--- src/rtl/rggen_rtl_pkg.sv ---
// Shared types and helpers for the rggen APB4 adapter: response status codes,
// adapter FSM states and the timeout counter sizing rule.
package rggen_rtl_pkg;

  typedef enum logic [1:0] {
    OKAY         = 2'b00,
    EXOKAY       = 2'b01,
    SLAVE_ERROR  = 2'b10,
    DECODE_ERROR = 2'b11
  } rggen_status_e;

  typedef enum logic [1:0] {
    IDLE    = 2'b00,
    ACCESS  = 2'b01,
    RESPOND = 2'b10
  } rggen_adapter_state_e;

  // Counter must represent 0..cycles; never narrower than one bit.
  function automatic int unsigned rggen_counter_width(int unsigned cycles);
    return (cycles == 0) ? 1 : $clog2(cycles + 1);
  endfunction

endpackage

--- src/rtl/rggen_apb4_adapter_ext_if.sv ---
// APB4 bus bundle between the system interconnect (master) and the adapter (slave).
interface rggen_apb4_adapter_ext_if #(
  parameter int unsigned ADDRESS_WIDTH = 8,
  parameter int unsigned BUS_WIDTH     = 32
);

  localparam int unsigned STRB_WIDTH = BUS_WIDTH / 8;

  logic                     psel;
  logic                     penable;
  logic [ADDRESS_WIDTH-1:0] paddr;
  logic [2:0]               pprot;
  logic                     pwrite;
  logic [BUS_WIDTH-1:0]     pwdata;
  logic [STRB_WIDTH-1:0]    pstrb;
  logic                     pready;
  logic [BUS_WIDTH-1:0]     prdata;
  logic                     pslverr;

  modport master (
    output psel, penable, paddr, pprot, pwrite, pwdata, pstrb,
    input  pready, prdata, pslverr
  );

  modport slave (
    input  psel, penable, paddr, pprot, pwrite, pwdata, pstrb,
    output pready, prdata, pslverr
  );

endinterface

--- src/rtl/rggen_adapter_timeout_counter.sv ---
// Saturating ACCESS-cycle counter; o_expired flags the last permitted wait cycle.
module rggen_adapter_timeout_counter
  import rggen_rtl_pkg::*;
#(
  parameter int unsigned TIMEOUT_CYCLES = 0
) (
  input  logic i_clk,
  input  logic i_rst,
  input  logic i_clear,
  input  logic i_count,
  output logic o_expired
);

  localparam int unsigned COUNT_WIDTH = rggen_counter_width(TIMEOUT_CYCLES);
  localparam int unsigned LAST_VALUE  = (TIMEOUT_CYCLES == 0) ? 0 : TIMEOUT_CYCLES - 1;
  localparam logic [COUNT_WIDTH-1:0] COUNT_LAST = COUNT_WIDTH'(LAST_VALUE);
  localparam logic [COUNT_WIDTH-1:0] COUNT_MAX  = COUNT_WIDTH'(TIMEOUT_CYCLES);

  logic [COUNT_WIDTH-1:0] count_q;
  logic [COUNT_WIDTH-1:0] count_d;
  logic                   expired_q;
  logic                   expired_d;

  // expired_q tracks the registered count, so it is true exactly while count_q sits on the last cycle
  always_comb begin
    count_d = count_q;
    if (i_clear) begin
      count_d = '0;
    end else if (i_count && (count_q != COUNT_MAX)) begin
      count_d = count_q + COUNT_WIDTH'(1);
    end
    expired_d = (TIMEOUT_CYCLES != 0) && (count_d == COUNT_LAST);
  end

  always_ff @(posedge i_clk) begin
    if (i_rst) begin
      count_q   <= '0;
      expired_q <= 1'b0;
    end else begin
      count_q   <= count_d;
      expired_q <= expired_d;
    end
  end

  assign o_expired = expired_q;

endmodule

--- src/rtl/rggen_apb4_adapter_ext.sv ---
// APB4 slave front end for rggen register blocks: window/privilege decode,
// one register-side request per transfer, and a bounded wait for i_ready.
module rggen_apb4_adapter_ext
  import rggen_rtl_pkg::*;
#(
  parameter int unsigned            ADDRESS_WIDTH   = 8,
  parameter int unsigned            BUS_WIDTH       = 32,
  parameter bit [ADDRESS_WIDTH-1:0] BASE_ADDRESS    = '0,
  parameter int unsigned            BYTE_SIZE       = 256,
  parameter bit                     ERROR_STATUS    = 1'b1,
  parameter bit                     PRIVILEGED_ONLY = 1'b0,
  parameter int unsigned            TIMEOUT_CYCLES  = 0
) (
  input  logic                         i_clk,
  input  logic                         i_rst,
  rggen_apb4_adapter_ext_if.slave      apb,
  output logic                         o_valid,
  output logic [ADDRESS_WIDTH-1:0]     o_address,
  output logic                         o_write,
  output logic [BUS_WIDTH-1:0]         o_write_data,
  output logic [BUS_WIDTH/8-1:0]       o_strobe,
  input  logic                         i_ready,
  input  logic [1:0]                   i_status,
  input  logic [BUS_WIDTH-1:0]         i_read_data,
  output logic                         o_timeout
);

  localparam int unsigned STRB_WIDTH = BUS_WIDTH / 8;
  localparam int unsigned CMP_WIDTH  = ADDRESS_WIDTH + 1;
  localparam logic [CMP_WIDTH-1:0] WINDOW_LO = CMP_WIDTH'(BASE_ADDRESS);
  localparam logic [CMP_WIDTH-1:0] WINDOW_HI = WINDOW_LO + CMP_WIDTH'(BYTE_SIZE);

  rggen_adapter_state_e     state_q, state_d;
  logic [ADDRESS_WIDTH-1:0] address_q, address_d;
  logic                     write_q, write_d;
  logic [BUS_WIDTH-1:0]     write_data_q, write_data_d;
  logic [STRB_WIDTH-1:0]    strobe_q, strobe_d;
  logic                     valid_q, valid_d;
  logic                     decode_err_q, decode_err_d;
  logic                     discard_q, discard_d;
  logic                     pready_q, pready_d;
  logic [BUS_WIDTH-1:0]     prdata_q, prdata_d;
  logic                     pslverr_q, pslverr_d;

  logic [CMP_WIDTH-1:0] paddr_ext;
  logic                 window_hit;
  logic                 privilege_fail;
  logic                 status_err;
  logic                 respond_ok;
  logic                 expired;
  logic                 timeout_fire;
  logic                 counter_clear;
  logic                 counter_count;
  logic                 unused_prot;

  assign paddr_ext      = CMP_WIDTH'(apb.paddr);
  assign window_hit     = (paddr_ext >= WINDOW_LO) && (paddr_ext < WINDOW_HI);
  assign privilege_fail = PRIVILEGED_ONLY && !apb.pprot[0];
  assign unused_prot    = ^apb.pprot;
  assign status_err     = (rggen_status_e'(i_status) == SLAVE_ERROR) ||
                          (rggen_status_e'(i_status) == DECODE_ERROR);
  // A response is only presented to a master that is still in its access phase
  assign respond_ok     = !discard_q && apb.psel && apb.penable;
  assign timeout_fire   = (state_q == ACCESS) && !decode_err_q && !i_ready && expired;

  rggen_adapter_timeout_counter #(
    .TIMEOUT_CYCLES (TIMEOUT_CYCLES)
  ) u_timeout_counter (
    .i_clk     (i_clk),
    .i_rst     (i_rst),
    .i_clear   (counter_clear),
    .i_count   (counter_count),
    .o_expired (expired)
  );

  // Next-state and next-register logic; decode errors spend their access-phase
  // cycle in ACCESS with the request masked so every response has the same latency.
  always_comb begin
    state_d       = state_q;
    address_d     = address_q;
    write_d       = write_q;
    write_data_d  = write_data_q;
    strobe_d      = strobe_q;
    decode_err_d  = decode_err_q;
    discard_d     = discard_q;
    valid_d       = 1'b0;
    pready_d      = 1'b0;
    prdata_d      = '0;
    pslverr_d     = 1'b0;
    counter_clear = 1'b1;
    counter_count = 1'b0;

    case (state_q)
      IDLE: begin
        if (apb.psel && !apb.penable) begin
          address_d    = apb.paddr;
          write_d      = apb.pwrite;
          write_data_d = apb.pwdata;
          strobe_d     = apb.pwrite ? apb.pstrb : '1;
          decode_err_d = !window_hit || privilege_fail;
          discard_d    = 1'b0;
          valid_d      = window_hit && !privilege_fail;
          state_d      = ACCESS;
        end
      end
      ACCESS: begin
        counter_clear = 1'b0;
        counter_count = !i_ready && !decode_err_q;
        discard_d     = discard_q || !apb.psel;
        if (decode_err_q) begin
          pready_d  = respond_ok;
          pslverr_d = ERROR_STATUS;
          state_d   = RESPOND;
        end else if (i_ready) begin
          pready_d  = respond_ok;
          prdata_d  = write_q ? '0 : i_read_data;
          pslverr_d = status_err && ERROR_STATUS;
          state_d   = RESPOND;
        end else if (timeout_fire) begin
          pready_d  = respond_ok;
          pslverr_d = ERROR_STATUS;
          state_d   = RESPOND;
        end else begin
          valid_d = 1'b1;
        end
      end
      RESPOND: begin
        state_d = IDLE;
      end
      default: begin
        state_d = IDLE;
      end
    endcase
  end

  always_ff @(posedge i_clk) begin
    if (i_rst) begin
      state_q      <= IDLE;
      address_q    <= '0;
      write_q      <= 1'b0;
      write_data_q <= '0;
      strobe_q     <= '0;
      decode_err_q <= 1'b0;
      discard_q    <= 1'b0;
      valid_q      <= 1'b0;
      pready_q     <= 1'b0;
      prdata_q     <= '0;
      pslverr_q    <= 1'b0;
    end else begin
      state_q      <= state_d;
      address_q    <= address_d;
      write_q      <= write_d;
      write_data_q <= write_data_d;
      strobe_q     <= strobe_d;
      decode_err_q <= decode_err_d;
      discard_q    <= discard_d;
      valid_q      <= valid_d;
      pready_q     <= pready_d;
      prdata_q     <= prdata_d;
      pslverr_q    <= pslverr_d;
    end
  end

  assign apb.pready   = pready_q;
  assign apb.prdata   = prdata_q;
  assign apb.pslverr  = pslverr_q;
  assign o_valid      = valid_q;
  assign o_address    = address_q;
  assign o_write      = write_q;
  assign o_write_data = write_data_q;
  assign o_strobe     = strobe_q;
  assign o_timeout    = timeout_fire;

endmodule

--- src/flat_wrapper.sv ---
// flat-port wrapper written by rule: the top's interface ports become plain ports
module rggen_apb4_adapter_ext_flat import rggen_rtl_pkg::*;
#(
  parameter int unsigned            ADDRESS_WIDTH   = 8,
  parameter int unsigned            BUS_WIDTH       = 32,
  parameter bit [ADDRESS_WIDTH-1:0] BASE_ADDRESS    = '0,
  parameter int unsigned            BYTE_SIZE       = 256,
  parameter bit                     ERROR_STATUS    = 1'b1,
  parameter bit                     PRIVILEGED_ONLY = 1'b0,
  parameter int unsigned            TIMEOUT_CYCLES  = 0
)
  (i_clk, i_rst, o_valid, o_address, o_write, o_write_data, o_strobe, i_ready, i_status, i_read_data, o_timeout, apb_psel, apb_penable, apb_paddr, apb_pprot, apb_pwrite, apb_pwdata, apb_pstrb, apb_pready, apb_prdata, apb_pslverr);
  rggen_apb4_adapter_ext_if #(.ADDRESS_WIDTH(ADDRESS_WIDTH), .BUS_WIDTH(BUS_WIDTH)) apb_i ();
  input  logic i_clk;
  input  logic i_rst;
  output logic o_valid;
  output logic [ADDRESS_WIDTH-1:0] o_address;
  output logic o_write;
  output logic [BUS_WIDTH-1:0] o_write_data;
  output logic [BUS_WIDTH/8-1:0] o_strobe;
  input  logic i_ready;
  input  logic [1:0] i_status;
  input  logic [BUS_WIDTH-1:0] i_read_data;
  output logic o_timeout;
  input wire logic [$bits(apb_i.psel)-1:0] apb_psel;
  input wire logic [$bits(apb_i.penable)-1:0] apb_penable;
  input wire logic [$bits(apb_i.paddr)-1:0] apb_paddr;
  input wire logic [$bits(apb_i.pprot)-1:0] apb_pprot;
  input wire logic [$bits(apb_i.pwrite)-1:0] apb_pwrite;
  input wire logic [$bits(apb_i.pwdata)-1:0] apb_pwdata;
  input wire logic [$bits(apb_i.pstrb)-1:0] apb_pstrb;
  output wire logic [$bits(apb_i.pready)-1:0] apb_pready;
  output wire logic [$bits(apb_i.prdata)-1:0] apb_prdata;
  output wire logic [$bits(apb_i.pslverr)-1:0] apb_pslverr;
  assign apb_i.psel = apb_psel;
  assign apb_i.penable = apb_penable;
  assign apb_i.paddr = apb_paddr;
  assign apb_i.pprot = apb_pprot;
  assign apb_i.pwrite = apb_pwrite;
  assign apb_i.pwdata = apb_pwdata;
  assign apb_i.pstrb = apb_pstrb;
  assign apb_pready = apb_i.pready;
  assign apb_prdata = apb_i.prdata;
  assign apb_pslverr = apb_i.pslverr;
  rggen_apb4_adapter_ext #(.ADDRESS_WIDTH(ADDRESS_WIDTH), .BUS_WIDTH(BUS_WIDTH), .BASE_ADDRESS(BASE_ADDRESS), .BYTE_SIZE(BYTE_SIZE), .ERROR_STATUS(ERROR_STATUS), .PRIVILEGED_ONLY(PRIVILEGED_ONLY), .TIMEOUT_CYCLES(TIMEOUT_CYCLES)) u_core (.i_clk(i_clk), .i_rst(i_rst), .apb(apb_i), .o_valid(o_valid), .o_address(o_address), .o_write(o_write), .o_write_data(o_write_data), .o_strobe(o_strobe), .i_ready(i_ready), .i_status(i_status), .i_read_data(i_read_data), .o_timeout(o_timeout));
endmodule
--- config.mk ---
export PLATFORM = ihp-sg13g2
export DESIGN_NAME = rggen_apb4_adapter_ext_flat
export DESIGN_NICKNAME = d
export VERILOG_FILES = /design/src/rtl/rggen_rtl_pkg.sv /design/src/rtl/rggen_apb4_adapter_ext_if.sv /design/src/rtl/rggen_adapter_timeout_counter.sv /design/src/rtl/rggen_apb4_adapter_ext.sv /design/src/flat_wrapper.sv
export SDC_FILE = /design/constraint.sdc
export NUM_CORES = 1
export LEC_CHECK = 0
export BUFFER_PORTS_ARGS = -buffer_cell sg13g2_buf_2
export CELL_PAD_IN_SITES_DETAIL_PLACEMENT = 0
export CELL_PAD_IN_SITES_GLOBAL_PLACEMENT = 1
export CORE_ASPECT_RATIO = 0.75
export CORE_MARGIN = 30
export CORE_UTILIZATION = 40
export DETAILED_ROUTE_END_ITERATION = 12
export GPL_TIMING_DRIVEN = 1
export HOLD_SLACK_MARGIN = 0.02
export PLACE_DENSITY_LB_ADDON = 0.1
export SLEW_MARGIN = 20
export SYNTH_ARGS = -nofsm -noshare
export SYNTH_HDL_FRONTEND = slang
export SYNTH_SLANG_ARGS = --single-unit
--- constraint.sdc ---
create_clock -name i_clk -period 1.9 [get_ports i_clk]
set_input_delay 0.095 -clock i_clk [delete_from_list [all_inputs] [get_ports i_clk]]
set_output_delay 0.095 -clock i_clk [all_outputs]
set_load 0.02 [all_outputs]
After elaboration in Yosys (flattened, before gate mapping)
Index checks and enable logic that the tools add are counted.

storage, ports and cells
  input bits = 87
  word-level logic and storage cells = 50
  output and inout port bits = 81
  register bits = 84

cells by class
  magnitude comparators = 1
  equality and inequality tests = 5
  bitwise logic cells = 2
  reductions and logical operators = 16
  muxes and demuxes = 15

operator list
  kind                                                                           count
  8-bit by 9-bit less-than comparator with 1-bit output (second input constant)  1
  1-bit two-way mux                                                              8
  2-bit two-way mux                                                              3
  2-bit AND reduction                                                            3
  5-bit OR reduction                                                             1
  2-bit equality test (second input constant)                                    2
  1-bit zero test                                                                4
  4-bit two-way mux                                                              1
  1-bit case mux with 2 select lines                                             2
  2-bit case mux with 2 select lines                                             1
  1-bit logical AND                                                              3
  3-bit by 2-bit != test with 1-bit output (second input constant)               1
  2-bit by 1-bit equality test with 1-bit output (second input constant)         1
  2-bit zero test                                                                1
  1-bit logical OR                                                               2
  2-bit by 1-bit != test with 1-bit output (second input constant)               1
  1-bit NOT                                                                      2
  2-bit nonzero test                                                             1
  2-bit OR reduction                                                             1

Depth between registers and ports, before layout
Gate-level depths: netlist of the first run.

  depth after elaboration = 5
  depth in mapped cells = 5
  mapped depth without buffers = 3

Modules after synthesis
Synthesis of the first run repeated with hierarchy kept, for this count alone.

unflattened totals
  cell total of the unflattened synthesis = 306
  area, all modules = 6125.4 µm²

by module, submodules not included
  module                         area each (µm²)  cells each  times used  sequential area each (µm²)
  rggen_apb4_adapter_ext         6110.9           304         1           4066.1
  rggen_adapter_timeout_counter  14.5             2           1           0.0

Worst setup path before layout of the first run
Ideal clock, no wire load.

  path type = reg2reg
  start point = register u_core.state_q[1]
  end point = register u_core.prdata_q[0], in the netlist u_core.apb.prdata[0]
  path buffers = 1
  setup time = 116 ps
  arrival = 785 ps
  slack = 999 ps
  stages on the path, launching flop included = 5
  data required time = 1784 ps
  path through = dfrbpq_1 -> nand2b_2 -> nor4_2 -> buf_8 -> and2_1

between the ends
  word-level cells in the longest chain between the ends = 3

ends and longest elaborated chain
  item                                            line                           source
  start, declared                                 rggen_apb4_adapter_ext.sv:33   rggen_adapter_state_e state_q, state_d;
  start signal, assigned                          rggen_apb4_adapter_ext.sv:150  state_q <= state_d;
  2-bit by 1-bit equality test with 1-bit output  --
  1-bit NOT (no source line)                      --
  5-bit OR reduction (no source line)             --
  end signal, assigned                            rggen_apb4_adapter_ext.sv:159  prdata_q <= prdata_d;
  end, declared                                   rggen_apb4_adapter_ext.sv:42   logic [BUS_WIDTH-1:0] prdata_q, prdata_d;

Every way passes these cells.
A chain may end at the register's enable or synchronous reset.

Worst setup path after layout of the first run
  start point = input port apb_penable
  end point = register u_core.write_data_q[8], in the netlist u_core.o_write_data[8]

between the ends
  word-level cells in the longest chain between the ends = 3

ends and longest elaborated chain
  item                                  line                           source
  start, declared                       flat_wrapper.sv:26             input wire logic [$bits(apb_i.penable)-1:0] apb_penable;
  1-bit zero test                       rggen_apb4_adapter_ext.sv:95   if (apb.psel && !apb.penable) begin
  1-bit logical AND                     rggen_apb4_adapter_ext.sv:95
  2-bit AND reduction (no source line)  --
  end signal, assigned                  rggen_apb4_adapter_ext.sv:153  write_data_q <= write_data_d;
  end, declared                         rggen_apb4_adapter_ext.sv:36   logic [BUS_WIDTH-1:0] write_data_q, write_data_d;

Every way passes these cells.

==> impl_metrics.yaml, run 1 <==
outcome:
  status: "finished with violations"
  failed_checks: "fanout limit"
routing:
  wl_per_cell_um: 27.2
  drt_iter0_markers: 121
  final_antenna_net_count: 0
  via_per_inst: 4.83
  metal2Wirelength_um: 10100
  firstDrtPassIters: 4
  metal4_length_um: 190
  drt_wl_total_um: 18000
  dr_wl_metal3_um: 7670
  drc_errors: 0
  vias: 3190
clocking:
  cts_setup_buffers: 0
  cts-root-buf: "buf_8"
  cts_buffers: 17
  cts.sinks: 83
  clk_pin_slew_ps: 30
  clk_path_buf_depth: 2
  cts_tree: "done"
  htreeDepth: 4
  cts_resized: 0
  worst_skew_pair.late_latency_ps: 290
worst_setup_path:
  worst_ep_arrival_time_ps: 1470
  cp_max_fo: 8
  cpMaxStageDelayCell: "dlygate4sd3_1"
  critPathMaxStageDelay_ps: 380
  crit_chain: "dlygate4sd3_1 > buf_2 > nor2b_1 > buf_1 > buf_1 > nand3_1 > a21oi_1"
  start_kind: "input pin"
  end_kind: "register"
  worstRegToRegCells: 5
  crit_type: "input pin to register"
  crit_top_cell: "buf_1"
  r2r-start: "u_core.state_q[0]"
  cp.required_ps: 2060
  critPathLaunch: "apb_penable"
synth:
  synth_cells: 302
  ys_warn_count: 1
  ys_seq_area_frac: 0.669
  synth_seq_cells: 83
  synth.distinct_cells: 23
  synth_area_mm2: 0.00608
  synth.avg_cell_area_um2: 20.1
pwr:
  p_leak_uw: 0.384
  p_per_area_mw_per_mm2: 457
  power.internal_uw: 3910
  switchingPower_uw: 767
  switching_share: 0.164
  seq_power_share: 0.525
  power_uw: 4670
  combinationalPowerShare: 0.080
  clkPwrFrac: 0.395
  peakVddDrop_mv: 3.68
die:
  die_area_mm2: 0.0338
  rows: 28
  core_mm2: 0.0150
  nWellTaps: 0
  chipWidth_um: 202
  die_h_um: 167
  start_util: 0.404
  top_level_ports: 168
placed_design:
  portBuffers: 162
  gp_congestion: 0.577
  post-dp-hpwl_um: 13300
  dp_cells: 553
timing:
  slew_violations: 0
  skew_ps: 9.06
  maxSlewHeadroom: 0.868
  drv_fanout: 1
  tightest_slew_ps: 330
  timing.final.crit_share: 0.689
  rsz0062_at_grt: "no"
  hold_viol: 0
  setup-violations-final: 0
  max_freq_mhz: 764
  min_period_ps: 1310
  fin_tns_setup_ps: 0
min_path:
  hp-start: "apb_pstrb[3]"
  hp-class: "input pin to register"
  min_path_cells: 3
finish:
  nFillCells: 735
  diodes: 0
  drive_gt1_frac: 0.275
  syn_to_final_growth_pct: 68.1
  nets: 737
  finish.utilization: 0.680
  instances_no_fill: 661
global_routing:
  grt_antenna_before_repair: 0
  grt_max_degree: 17
  grt.total_usage: 0.0710
  grt_first_pass_wirelength_um: 26400
  grt_pass1_vias: 3455
  grt_overflow: 0
run:
  cap_violations: 0
-- kinds of logic after synthesis --
group | synth area share
AND/OR/NAND/NOR | 0.144
AO/OA/AOI/OAI | 0.134
flip-flops | 0.669
buffers and inverters | 0.0507
other | 0.00239
-- layer usage --
metal	up-vias	global-route usage	part of all wire
Metal4	2	0.000387	0.011
Metal3	35	0.110	0.43
Metal2	1415	0.182	0.56
Metal5	-	0	0.0029
Metal1	1738	-	-
-- per-stage QoR --
stage	hold WS (ps)	cell area (µm²)	setup WS (ps)
6_report	46.0	10200	592
3_3_place_gp	246	8130	655
5_1_grt	23.8	10200	475
2_1_floorplan	182	6680	999
4_1_cts	28.9	10200	577
3_5_place_dp	246	8130	629
-- timing repair --
item | 4_1_cts | 5_1_grt
hold endpoints to repair | 77 | 0
setup endpoints to repair | 0 | 0
hold buffers | 78 | 0
-- worst max-delay path, delay by kind of cell --
kind	cells	cell delay, ps
compound gates	1	80
simple gates	2	380
buf+inv	4	900
-- cells in the mapped netlist, drive strengths merged --
cell,number,area share
nand3,41,0.061
nand2b,3,0.0054
tiehi,1,0.0012
dfrbpq,83,0.67
nor2,1,0.0012
and2,33,0.049
nand2,1,0.0012
or2,1,0.0018
nor3,5,0.0075
o21ai,42,0.063
inv,4,0.0036
and3,1,0.0021
nor2b,1,0.0015
a21oi,48,0.072
buf,30,0.047
and4,1,0.0024
tielo,1,0.0012
nor4,5,0.011
-- area by class of cell --
cell class / instances / area, µm² / area share
inverters: 4 / 21.8 / 0.00213
clock buffers: 17 / 749 / 0.0733
repair buffers: 277 / 3010 / 0.295
clock inverters: 13 / 70.8 / 0.00692
multi-input cells: 183 / 1690 / 0.166
flip-flops and latches: 83 / 4070 / 0.398
tie cells: 84 / 610 / 0.0596
-- final timing paths --
check | slack (ps) | to
hold reg to reg | 300 | u_core.o_strobe[2]
hold / removal | 50 | u_core.o_strobe[3]
setup reg to reg | 640 | u_core.o_strobe[1]
setup / recovery | 590 | u_core.o_write_data[8]
-- power by group through the flow --
stage / combinational [µW] / clock, µW / sequential, µW
detailed placement: 269 / 0 / 2480
global route: 407 / 1950 / 2460
floorplan: 108 / 0 / 2500
finish: 373 / 1850 / 2450
global placement: 267 / 0 / 2470
CTS: 370 / 1890 / 2450
-- registers in the layout (all words and copies together) (netlist names) --
register             cells
u_core.apb.prdata       32
u_core.o_write_data     32
u_core.o_address         8
u_core.o_strobe          4
u_core.state_q           2
u_core.apb.pready        1
u_core.apb.pslverr       1
u_core.discard_q         1
u_core.o_valid           1
u_core.o_write           1
-- layout by cell type (no fill, tap or decap), drive strengths merged, types with 3 or more instances in the layout --
cell type    synthesis  final
a21oi               48     48
and2                33     33
buf                 30    216
dfrbpq              83     83
dlygate4sd3          0     78
inv                  4     17
nand2b               3      3
nand3               41     41
nor3                 5      5
nor4                 5      5
o21ai               42     42
tiehi                1     83
Note: power is estimated with default switching activity, not from simulation.
==> inputs of run 2 (changes only) <==
--- a/config.mk
+++ b/config.mk
@@ -5,12 +5,13 @@
 export SDC_FILE = /design/constraint.sdc
 export NUM_CORES = 1
 export LEC_CHECK = 0
+export ABC_AREA = 1
 export BUFFER_PORTS_ARGS = -buffer_cell sg13g2_buf_2
 export CELL_PAD_IN_SITES_DETAIL_PLACEMENT = 0
 export CELL_PAD_IN_SITES_GLOBAL_PLACEMENT = 1
 export CORE_ASPECT_RATIO = 0.75
 export CORE_MARGIN = 30
-export CORE_UTILIZATION = 40
+export CORE_UTILIZATION = 37
 export DETAILED_ROUTE_END_ITERATION = 12
 export GPL_TIMING_DRIVEN = 1
 export HOLD_SLACK_MARGIN = 0.02
==> constraint.sdc (replaced) <==
create_clock -name i_clk -period 1.23 [get_ports i_clk]
set_input_delay 0.0615 -clock i_clk [delete_from_list [all_inputs] [get_ports i_clk]]
set_output_delay 0.0615 -clock i_clk [all_outputs]
set_load 0.02 [all_outputs]
==> impl_metrics.yaml, run 2 <==
worst_setup_path:
  critPathMaxStageDelay_ps: 380
  cp.required_ps: 1410
  worst_ep_arrival_time_ps: 1290
  reg2reg_to: "u_core.o_address[1]"
  cpMaxStageDelayCell: "dlygate4sd3_1"
  r2r-start: "u_core.state_q[1]"
  reg2reg_slack_ps: 150
  start_kind: "input pin"
  cp_max_fo: 8
  crit_type: "input pin to register"
  worstRegToRegCells: 6
  end_kind: "register"
  crit_chain: "dlygate4sd3_1 > buf_2 > inv_1 > nand2_1 > nor2b_2 > buf_1 > and2_1"
pwr:
  p_leak_uw: 0.513
  p_per_area_mw_per_mm2: 714
  clkPwrFrac: 0.391
  seq_power_share: 0.525
  power.internal_uw: 6080
  combinationalPowerShare: 0.084
  switchingPower_uw: 1220
  power_uw: 7300
  switching_share: 0.167
  peakVddDrop_mv: 8.09
routing:
  wl_per_cell_um: 22.8
  vias: 3126
  final_antenna_net_count: 0
  drt_iter0_markers: 107
  drt_wl_total_um: 16500
  via_per_inst: 4.31
  firstDrtPassIters: 4
  drc_errors: 0
synth:
  synth_area_mm2: 0.00648
  synth.avg_cell_area_um2: 16.7
  ys_seq_area_frac: 0.628
  synth_area_leader_cell: "dfrbpq_1"
  synth_cells: 389
  synth.distinct_cells: 19
  synth_common_cells: "87 x nor2_1, 83 x dfrbpq_1, 55 x nand2_1"
  ys_warn_count: 1
  synth_top_flop_cell: "dfrbpq_1"
  synth.most_common_cell: "nor2_1"
  synth_top_area_share: 0.628
  synthTopCellsByArea: "dfrbpq_1 63%, nor2_1 9.7%, nand2_1 6.2%"
  synth_seq_cells: 83
timing:
  timing.final.crit_share: 0.900
  rsz0062_at_grt: "no"
  maxSlewHeadroom: 0.904
  hold_viol: 0
  skew_ps: 5.86
  tightest_slew_ps: 242
  setup-violations-final: 0
  max_freq_mhz: 903
  slew_violations: 0
  fin_tns_setup_ps: 0
  drv_fanout: 1
  min_period_ps: 1110
die:
  rows: 30
  top_level_ports: 168
  die_area_mm2: 0.0372
  core_mm2: 0.0173
  chipWidth_um: 213
  die_h_um: 175
  nWellTaps: 0
  start_util: 0.375
finish:
  nFillCells: 938
  final_cell_mix: "165 x buf_2, 87 x nor2_1, 83 x dfrbpq_1, 83 x tiehi, 65 x inv_1"
  final_common_cell: "buf_2"
  diodes: 0
  nets: 802
  postLayoutCellArea_mm2: 0.0102
  syn_to_final_growth_pct: 57.7
  drive_gt1_frac: 0.258
min_path:
  hp-start: "apb_pwdata[6]"
  hp-class: "input pin to register"
  min_to: "u_core.o_write_data[6]"
  min_path_cells: 5
placed_design:
  post_dp_cell_area_mm2: 0.00851
  post-dp-hpwl_um: 13200
  portBuffers: 162
  gp_congestion: 0.562
clocking:
  cts_buffers: 17
  cts-root-buf: "buf_8"
  htreeDepth: 4
  worst_skew_pair.late_latency_ps: 290
  cts.sinks: 83
  clk_path_buf_depth: 2
  clk_pin_slew_ps: 30
  cts_tree: "done"
  cts_resized: 0
outcome:
  status: "finished with violations"
  failed_checks: "fanout limit"
global_routing:
  grt_pass1_vias: 3350
  grt.total_usage: 0.0604
  grt_antenna_before_repair: 0
  grt_overflow: 0
  grt_first_pass_wirelength_um: 24300
  grt_max_degree: 17
run:
  cap_violations: 0
[run 2: cell types whose count changed after synthesis, sizes merged, moves of 9 or more]
| cell | before | now |
|---|---|---|
| nor2 | 1 | 88 |
| buf | 30 | 21 |
| inv | 4 | 53 |
| o21ai | 42 | 0 |
| a21oi | 48 | 4 |
| nand2 | 1 | 56 |
[run 2: worst max-delay path, delay by kind of cell]
| family | cells | cell delay (ps) |
|---|---|---|
| AND/OR/NAND/NOR | 3 | 420 |
| buffers and inverters | 4 | 810 |
[run 2: logic make-up (layout without fill, tap and decap cells)]
logic type,Yosys count,count (layout),share of synthesized area
buffers and inverters,74,329,0.0868
other,2,84,0.00224
AO/OA/AOI/OAI,4,4,0.00560
AND/OR/NAND/NOR,226,226,0.278
flip-flops,83,83,0.628
[run 2: routing by layer]
layer | global-route usage | wire length (µm)
Metal5 | 0 | 1
Metal3 | 0.0955 | 7070
Metal2 | 0.150 | 9370
Metal4 | 0.00105 | 82
[run 2: power groups by stage]
stage	Combinational, µW	Sequential [µW]	Clock [µW]
CTS	619	3830	2930
finish	613	3830	2850
global placement	508	3860	0
floorplan	219	3920	0
global route	684	3840	3030
detailed placement	512	3870	0
[run 2: worst max-delay path by stage]
stage                      startpoint                      end  slack (ps)
finish                          i_rst     u_core.apb.prdata[5]         120
floorplan           u_core.state_q[0]     u_core.apb.prdata[0]         370
detailed placement  u_core.state_q[1]      u_core.o_address[1]         130
CTS                             i_rst     u_core.apb.prdata[5]         100
global route                    i_rst     u_core.apb.prdata[4]           1
global placement    u_core.state_q[1]  u_core.o_write_data[17]         170
[run 2: stage by stage]
stage          hold WS [ps]  utilization  cells  setup slack [ps]
4_1_cts                20.7        0.591    725               103
6_report               28.9        0.592    726               123
3_3_place_gp            209        0.493    642               168
5_1_grt                20.1        0.592    726              1.33
2_1_floorplan           114            -    471               375
3_5_place_dp            211        0.493    642               128
[run 2: layout make-up]
type	instances	area, µm²	share of cell area
Timing Repair Buffer	246	2590	0.254
Clock inverter	13	70.8	0.00693
Inverter	53	294	0.0288
Clock buffer	17	749	0.0733
Multi-Input combinational cell	230	1840	0.180
Tie cell	84	610	0.0597
Sequential cell	83	4070	0.398
[run 2: repair_timing]
item,CTS,global route
hold buffers,53,1
hold endpoints to repair,55,1
setup buffers,0,0
